$ cat src/rtl/varredura_matriz_if.sv
`default_nettype none
// ============================================================================
// Module      : varredura_matriz_if
// Description : Control/status bundle between the irrigation controller and
//               the 7x5 matrix scan controller.
// Revision    : 1.0 - initial release
// ============================================================================

interface varredura_matriz_if;
    logic       Enable;
    logic       Alterna_Hab;
    logic       Grupo_Fixo;
    logic [2:0] Clock_Linhas;
    logic       img_sel;
    logic       Blank;
    logic       Inicio_Quadro;
    logic       Troca_Img;

    // master: the controller that commands the scan; slave: the scanner itself
    modport master (
        output Enable, Alterna_Hab, Grupo_Fixo,
        input  Clock_Linhas, img_sel, Blank, Inicio_Quadro, Troca_Img
    );

    modport slave (
        input  Enable, Alterna_Hab, Grupo_Fixo,
        output Clock_Linhas, img_sel, Blank, Inicio_Quadro, Troca_Img
    );
endinterface

`default_nettype wire

$ cat src/rtl/varredura_matriz.sv
`default_nettype none
// ============================================================================
// Module      : varredura_matriz
// Description : Row-scan / image-group sequencer for the 7x5 matrix display,
//               with anti-ghosting blank strobe and frame/swap event pulses.
// Revision    : 1.0 - initial release
// ============================================================================

module varredura_matriz #(
    parameter int unsigned DIV_LINHA   = 1000,
    parameter int unsigned BLANK       = 8,
    parameter int unsigned QUADROS_IMG = 50
) (
    input  logic                Clock,
    input  logic                Reset_n,
    varredura_matriz_if.slave   bus
);

    localparam int unsigned c_DIV_W = (DIV_LINHA > 1) ? $clog2(DIV_LINHA) : 1;
    localparam int unsigned c_QDR_W = $clog2(QUADROS_IMG + 1);

    localparam logic [c_DIV_W-1:0] c_BLANK_FIM    = c_DIV_W'(BLANK - 1);
    localparam logic [c_DIV_W-1:0] c_SLOT_FIM     = c_DIV_W'(DIV_LINHA - 1);
    localparam logic [c_QDR_W-1:0] c_QDR_FIM      = c_QDR_W'(QUADROS_IMG - 1);
    localparam logic [2:0]         c_ULTIMA_LINHA = 3'd6;

    typedef enum logic [1:0] {
        PARADO  = 2'd0,
        APAGADO = 2'd1,
        ATIVO   = 2'd2
    } estado_t;

    estado_t              estado_q;
    logic [c_DIV_W-1:0]   div_q;
    logic [2:0]           linha_q;
    logic [c_QDR_W-1:0]   quadro_q;
    logic                 img_sel_q;
    logic                 blank_q;
    logic                 inicio_q;
    logic                 troca_q;

    assign bus.Clock_Linhas  = linha_q;
    assign bus.img_sel       = img_sel_q;
    assign bus.Blank         = blank_q;
    assign bus.Inicio_Quadro = inicio_q;
    assign bus.Troca_Img     = troca_q;

    always_ff @(posedge Clock or negedge Reset_n) begin
        if (!Reset_n) begin
            estado_q  <= PARADO;
            div_q     <= '0;
            linha_q   <= '0;
            quadro_q  <= '0;
            img_sel_q <= 1'b0;
            blank_q   <= 1'b1;
            inicio_q  <= 1'b0;
            troca_q   <= 1'b0;
        end else begin
            inicio_q <= 1'b0;
            troca_q  <= 1'b0;
            if (!bus.Alterna_Hab) begin
                quadro_q <= '0;
            end

            if (estado_q != PARADO && !bus.Enable) begin
                // Stopping discards the partial frame; img_sel is kept.
                estado_q <= PARADO;
                div_q    <= '0;
                linha_q  <= '0;
                quadro_q <= '0;
                blank_q  <= 1'b1;
            end else begin
                case (estado_q)
                    PARADO: begin
                        div_q    <= '0;
                        linha_q  <= '0;
                        quadro_q <= '0;
                        blank_q  <= 1'b1;
                        if (bus.Enable) begin
                            estado_q <= APAGADO;
                            inicio_q <= 1'b1;
                            if (!bus.Alterna_Hab && (bus.Grupo_Fixo != img_sel_q)) begin
                                img_sel_q <= bus.Grupo_Fixo;
                                troca_q   <= 1'b1;
                            end
                        end
                    end

                    APAGADO: begin
                        div_q <= div_q + 1'b1;
                        if (div_q == c_BLANK_FIM) begin
                            estado_q <= ATIVO;
                            blank_q  <= 1'b0;
                        end
                    end

                    ATIVO: begin
                        if (div_q == c_SLOT_FIM) begin
                            estado_q <= APAGADO;
                            blank_q  <= 1'b1;
                            div_q    <= '0;
                            if (linha_q == c_ULTIMA_LINHA) begin
                                linha_q  <= '0;
                                inicio_q <= 1'b1;
                                // Group changes only at a frame boundary.
                                if (bus.Alterna_Hab) begin
                                    if (quadro_q == c_QDR_FIM) begin
                                        quadro_q  <= '0;
                                        img_sel_q <= ~img_sel_q;
                                        troca_q   <= 1'b1;
                                    end else begin
                                        quadro_q <= quadro_q + 1'b1;
                                    end
                                end else if (bus.Grupo_Fixo != img_sel_q) begin
                                    img_sel_q <= bus.Grupo_Fixo;
                                    troca_q   <= 1'b1;
                                end
                            end else begin
                                linha_q <= linha_q + 1'b1;
                            end
                        end else begin
                            div_q <= div_q + 1'b1;
                        end
                    end

                    default: begin
                        estado_q <= PARADO;
                        blank_q  <= 1'b1;
                    end
                endcase
            end
        end
    end

endmodule

`default_nettype wire

$ cat src/flat_wrapper.sv
// flat-port wrapper written by rule: the top's interface ports become plain ports
module varredura_matriz_flat 
#(
    parameter int unsigned DIV_LINHA   = 1000,
    parameter int unsigned BLANK       = 8,
    parameter int unsigned QUADROS_IMG = 50
)
  (Clock, Reset_n, bus_Enable, bus_Alterna_Hab, bus_Grupo_Fixo, bus_Clock_Linhas, bus_img_sel, bus_Blank, bus_Inicio_Quadro, bus_Troca_Img);
  varredura_matriz_if bus_i ();
  input  logic Clock;
  input  logic Reset_n;
  input wire logic [$bits(bus_i.Enable)-1:0] bus_Enable;
  input wire logic [$bits(bus_i.Alterna_Hab)-1:0] bus_Alterna_Hab;
  input wire logic [$bits(bus_i.Grupo_Fixo)-1:0] bus_Grupo_Fixo;
  output wire logic [$bits(bus_i.Clock_Linhas)-1:0] bus_Clock_Linhas;
  output wire logic [$bits(bus_i.img_sel)-1:0] bus_img_sel;
  output wire logic [$bits(bus_i.Blank)-1:0] bus_Blank;
  output wire logic [$bits(bus_i.Inicio_Quadro)-1:0] bus_Inicio_Quadro;
  output wire logic [$bits(bus_i.Troca_Img)-1:0] bus_Troca_Img;
  assign bus_i.Enable = bus_Enable;
  assign bus_i.Alterna_Hab = bus_Alterna_Hab;
  assign bus_i.Grupo_Fixo = bus_Grupo_Fixo;
  assign bus_Clock_Linhas = bus_i.Clock_Linhas;
  assign bus_img_sel = bus_i.img_sel;
  assign bus_Blank = bus_i.Blank;
  assign bus_Inicio_Quadro = bus_i.Inicio_Quadro;
  assign bus_Troca_Img = bus_i.Troca_Img;
  varredura_matriz #(.DIV_LINHA(DIV_LINHA), .BLANK(BLANK), .QUADROS_IMG(QUADROS_IMG)) u_core (.Clock(Clock), .Reset_n(Reset_n), .bus(bus_i));
endmodule
$ cat config.mk
export PLATFORM = ihp-sg13g2
export DESIGN_NAME = varredura_matriz_flat
export DESIGN_NICKNAME = d
export VERILOG_FILES = /design/src/rtl/varredura_matriz_if.sv /design/src/rtl/varredura_matriz.sv /design/src/flat_wrapper.sv
export SDC_FILE = /design/constraint.sdc
export NUM_CORES = 1
export LEC_CHECK = 0
export BUFFER_PORTS_ARGS = -buffer_cell sg13g2_buf_4
export CAP_MARGIN = 20
export CORE_AREA = 18 18 88 91
export CTS_BUF_LIST = sg13g2_buf_8
export DETAILED_ROUTE_END_ITERATION = 6
export DIE_AREA = 0 0 106 109
export GPL_ROUTABILITY_DRIVEN = 0
export MAX_ROUTING_LAYER = Metal4
export PLACE_DENSITY = 0.77
export REMOVE_ABC_BUFFERS = 1
export SLEW_MARGIN = 0
export SYNTH_ARGS = -nofsm -noshare
export SYNTH_HDL_FRONTEND = slang
export SYNTH_SLANG_ARGS = --single-unit
$ cat constraint.sdc
create_clock -name Clock -period 1.3 [get_ports Clock]
set_input_delay 0 -clock Clock [delete_from_list [all_inputs] [get_ports Clock]]
set_output_delay 0 -clock Clock [all_outputs]
set_load 0.05 [all_outputs]
-- After elaboration in Yosys (flattened, before gate mapping)
Cells that the tools add are included.
Widths: inputs -> output; s select.
- flip-flop bits (word level): 25
- input bits: 5
- logic and storage cells: 87
- output and inout bits: 7
- add/sub/neg operators: 3
- equal/unequal tests: 16
- bitwise operators: 2
- reductions and logical operators: 13
- multiplexer cells: 45
- operators with widths (operator ; number):
    $mux 6 ; 6
    $pmux 10 s3 ; 1
    $mux 1 ; 22
    $mux 10 ; 2
    $pmux 6 s2 ; 1
    $add 10x1->10 const B ; 1
    $eq 10x10->1 const B ; 1
    $eq 10x3->1 const B ; 1
    $mux 3 ; 3
    $ne 3x2->1 const B ; 3
    $mux 2 ; 4
    $pmux 1 s2 ; 4
    $reduce_and 8->1 ; 1
    $add 6x1->6 const B ; 1
    $eq 6x6->1 const B ; 1
    $ne 2x1->1 const B ; 3
    $ne 3x1->1 const B ; 2
    $pmux 2 s3 ; 1
    $pmux 3 s2 ; 1
    $reduce_and 2->1 ; 2
    $reduce_bool 2->1 ; 2
    $reduce_bool 4->1 ; 1
    $add 3x1->3 const B ; 1
    $eq 3x3->1 const B ; 1
    10 further kinds ; 13

-- Depth between registers and ports, before layout
- depth in word-level cells: 7
- mapped depth: 6
- mapped depth without buffers: 5

-- Worst setup path before layout
No wires, ideal clock.
- kind: reg-to-reg
- from: register u_core.div_q[0]
- to: register u_core.img_sel_q (netlist: u_core.bus.img_sel)
- cell stages (with the launch flop): 6
- arrival: 1.124 ns
- path buffers: 0
- setup time: 0.124 ns
- slack: 0.052 ns
- clock period less this slack: 1.248 ns
- cells stage by stage: dfrbpq_1 nand3_1 nor4_2 nand2_2 a221oi_1 mux2_1
- word-level cells in the longest chain between the ends: 3
- RTL lines (item ; line ; text):
    start, declared ; varredura_matriz.sv:34 ; logic [c_DIV_W-1:0] div_q;
    start signal, assigned ; varredura_matriz.sv:90 ; div_q <= div_q + 1'b1;
    start signal, assigned ; varredura_matriz.sv:122 ; div_q <= div_q + 1'b1;
    $eq 10x10->1 ; varredura_matriz.sv:98 ; if (div_q == c_SLOT_FIM) begin
    $ne 2x1->1 (no source line) ; - ;
    $reduce_and 8->1 (no source line) ; - ;
    end signal, assigned ; varredura_matriz.sv:83 ; img_sel_q <= bus.Grupo_Fixo;
    end signal, assigned ; varredura_matriz.sv:109 ; img_sel_q <= ~img_sel_q;
    end signal, assigned ; varredura_matriz.sv:115 ; img_sel_q <= bus.Grupo_Fixo;
    end, declared ; varredura_matriz.sv:37 ; logic img_sel_q;
Every way passes these cells.
A chain may end at the register's enable or synchronous reset.

-- Final worst setup path
- from: register u_core.div_q[0]
- to: register u_core.linha_q[2] (netlist: u_core.bus.Clock_Linhas[2])
- word-level cells in the longest chain between the ends: 3
- RTL lines (item ; line ; text):
    $eq 10x10->1 ; varredura_matriz.sv:98 ;
    $ne 3x1->1 (no source line) ; - ;
    $reduce_and 2->1 (no source line) ; - ;
    end signal, assigned ; varredura_matriz.sv:119 ; linha_q <= linha_q + 1'b1;
    end, declared ; varredura_matriz.sv:35 ; logic [2:0] linha_q;
Every way passes these cells.

==> results by group <==
Run status
  – Run status: finished, final reports clean

Logic synthesis
  – Synth top area cells: dfrbpq_1, nor2_1, a21oi_1
  – Syn_area_per_cell: 15.5 um^2
  – Synth warn: 1
  – Seq/Total Area, Yosys: 0.476
  – Flops & latches, synth: 25
  – Synth Flop Type: dfrbpq_1
  – Synth Cell Area: 2570 um^2
  – Post-synth top area share: 0.476
  – Netlist cell types: 31
  – Cell taking the most area after synthesis: dfrbpq_1
  – Mapped Cells: 166

Clock tree
  – Clock Tree Root: buf_8
  – Post-CTS Setup Bufs: 0
  – CTS resizes: 0
  – Clk Latency, worst-skew pair: 0.14 ns
  – Hold-fix buffers at CTS: 0
  – Clk buf depth: 2
  – Total CTS buffers: 5
  – Max H-tree Level: 2
  – Clock-pin slew on the worst setup and hold paths: 0.03 ns
  – # clock sinks: 25
  – CTS tree: done

Worst setup path
  – Critical-path maximum fanout: 5
  – Worst reg2reg path depth: 5
  – CP Data Required Time: 1.31 ns
  – Crit path kind: flip-flop to flip-flop
  – CP max stage cell: or4_2
  – Cell breakdown of the critical path: nand3_1, buf_2, or4_2, or4_1, o21ai_1
  – CP startpoint kind: flip-flop
  – Slowest stage delay, CP: 0.29 ns
  – Crit path capture type: flip-flop
  – Worst Path Arrival: 1.22 ns

Routing
  – Vias per cell: 6.54
  – WL Metal3: 1.69 mm
  – Drt total wl: 4.53 mm
  – Wire length on Metal4: 204 um
  – First-pass DRT Iterations: 4
  – WL Metal2: 2.64 mm
  – DRT iter0 DRCs: 89
  – Via count: 1302
  – WL per Instance: 22.8 um
  – Routed Antenna Nets: 0
  – DRC: 0

Floorplanning
  – I/O Pins: 12
  – Die height: 109 um
  – # Taps: 0
  – # rows: 19
  – Die area: 11600 um^2
  – Initial Util: 0.515
  – CORE AREA: 5000 um^2
  – Horiz. Die Dim: 106 um

STA
  – Setup Viol. Count Final: 0
  – Peak Freq: 832 MHz
  – Max_slew headroom: 0.869
  – Clock skew: 0.00304 ns
  – Hold slack: 0.0327 ns
  – Actual slew at the worst max-slew pin: 0.329 ns
  – Clock period minus worst slack: 1.20 ns
  – Period Utilization, post-route: 0.925
  – Max-fanout violation count: 0
  – Hold Fails Final Rpt: 0
  – Slew Viols, Final: 0

Global route
  – Total global routing overflow: 0
  – All-Layer GR Usage: 0.0838
  – First-pass GRT wire length: 7.83 mm
  – Initial antenna violation count: 0
  – Largest net degree at the start of global routing: 9
  – Vias in the first global route: 1304

Power and ir drop
  – P_leak: 0.139 uW
  – Peak VDD IR: 4010 uV
  – P per Cell Area: 555 nW/um^2

Placed design
  – I/O Buffers: 11
  – # placed instances: 191
  – Post-DP HPWL: 3.51 mm

Cells and area
  – Layout cell share with drive strength beyond 1: 0.116
  – Final #Nets: 203
  – Area occupied by multi-input gates: 1280 um^2
  – P&R area growth vs syn: 15.5%
  – Sequential Area: 1220 um^2
  – # fillers: 279
  – Antenna cells: 0
  – Post-Layout Cell Count: 199

Worst hold path
  – Hold Crit Depth: 3
  – Worst min path class: input port to flip-flop

Run
  – Max-cap violations: 0
==> power by group <==
part	total, uW	internal, uW	switching, uW
clock	478	291	187
sequential	1070	1060	11.6
combinational	96.9	38.3	58.6
==> area by class of cell <==
class,instances,share of cell area
multi-input cells,130,0.431
flip-flops and latches,25,0.412
inverters,8,0.0147
clock buffers,5,0.0397
repair buffers,28,0.0971
clock inverters,3,0.00549
==> synthesized netlist by cell type, types with 3 or more instances <==
master,number
nor3_1,3
o21ai_1,12
nand2_1,14
or2_1,3
nor2b_1,3
and2_1,5
nand3_1,13
nand2b_1,5
dfrbpq_1,25
nor2_1,21
inv_1,8
xor2_1,8
xnor2_1,3
a22oi_1,3
a21oi_1,13
or4_1,3
nor4_1,3
nand4_1,5
==> critical path, delay by kind of cell (launching register included) <==
family / cells / cell delay, ns
flops: 1 / 0.21
buf+inv: 1 / 0.13
compound gates: 1 / 0.09
simple gates: 3 / 0.64
==> state kept, by name, summed over array words and instances (netlist names) <==
register and count:
u_core.bus.Inicio_Quadro 1, u_core.div_q 10, u_core.bus.img_sel 1, u_core.bus.Blank 1
u_core.bus.Clock_Linhas 3, u_core.quadro_q 6, u_core.estado_q 2, u_core.bus.Troca_Img 1
==> cells in the final DEF, fill, tap and decap left out <==
cell	instances
buf_4	11
o21ai_1	12
buf_2	3
nand4_1	5
nor2b_1	3
buf_8	5
a21o_1	2
a21oi_1	13
nor4_2	1
nor4_1	3
xnor2_1	3
mux2_1	1
a21oi_2	1
and4_1	1
a221oi_1	1
nand3b_1	1
nand2b_1	5
nand2_1	14
or4_2	1
a22oi_1	3
or3_1	1
nor3_1	3
dfrbpq_1	25
and2_1	5
or2_1	3
buf_1	14
and3_1	2
nand2_2	1
or4_1	3
nand3_1	13
nor2_1	21
inv_1	11
xor2_1	8
==> logic make-up (layout without fill, tap and decap cells) <==
logic type             after synthesis  after routing  synth area share
multiplexers                         1              1           0.00705
AO/OA/AOI/OAI                       32             32             0.122
flip-flops                          25             25             0.476
buffers and inverters               11             44            0.0261
AND/OR/NAND/NOR                     86             86             0.307
XOR/XNOR                            11             11            0.0621
==> metal layers <==
metal   global-route usage  up-vias  share of wire
Metal4             0.00325        0          0.045
Metal1                   -      672              -
Metal5                   -        -              0
Metal3              0.0788       44           0.37
Metal2               0.171      586           0.58
==> metrics by stage <==
stage	utilization	area, um^2	setup TNS (ns)	power [uW]	setup WS (ns)
CTS	0.593	2970	0	1670	0.0652
finish	0.595	2970	0	1650	0.0979
global route	0.595	2970	-0.0132	1710	-0.0126
detailed placement	0.567	2830	0	1180	0.0803
global placement	0.567	2830	0	1180	0.134
floorplan	-	2550	0	1130	0.0521
==> worst paths after layout <==
| kind | startpoint | endpoint | slack [ns] |
|---|---|---|---|
| setup / recovery | u_core.div_q[0] | u_core.bus.Clock_Linhas[2] | 0.1 |
| hold / removal | bus_Enable | u_core.div_q[0] | 0.03 |
| setup reg to reg | u_core.div_q[0] | u_core.bus.Clock_Linhas[2] | 0.1 |
| hold reg to reg | u_core.bus.Blank | u_core.bus.Blank | 0.29 |
| max in group asynchronous | Reset_n | u_core.quadro_q[4] | 0.96 |
| min in group asynchronous | Reset_n | u_core.div_q[5] | 0.05 |
No activity file was read; power rests on OpenSTA's default activity.
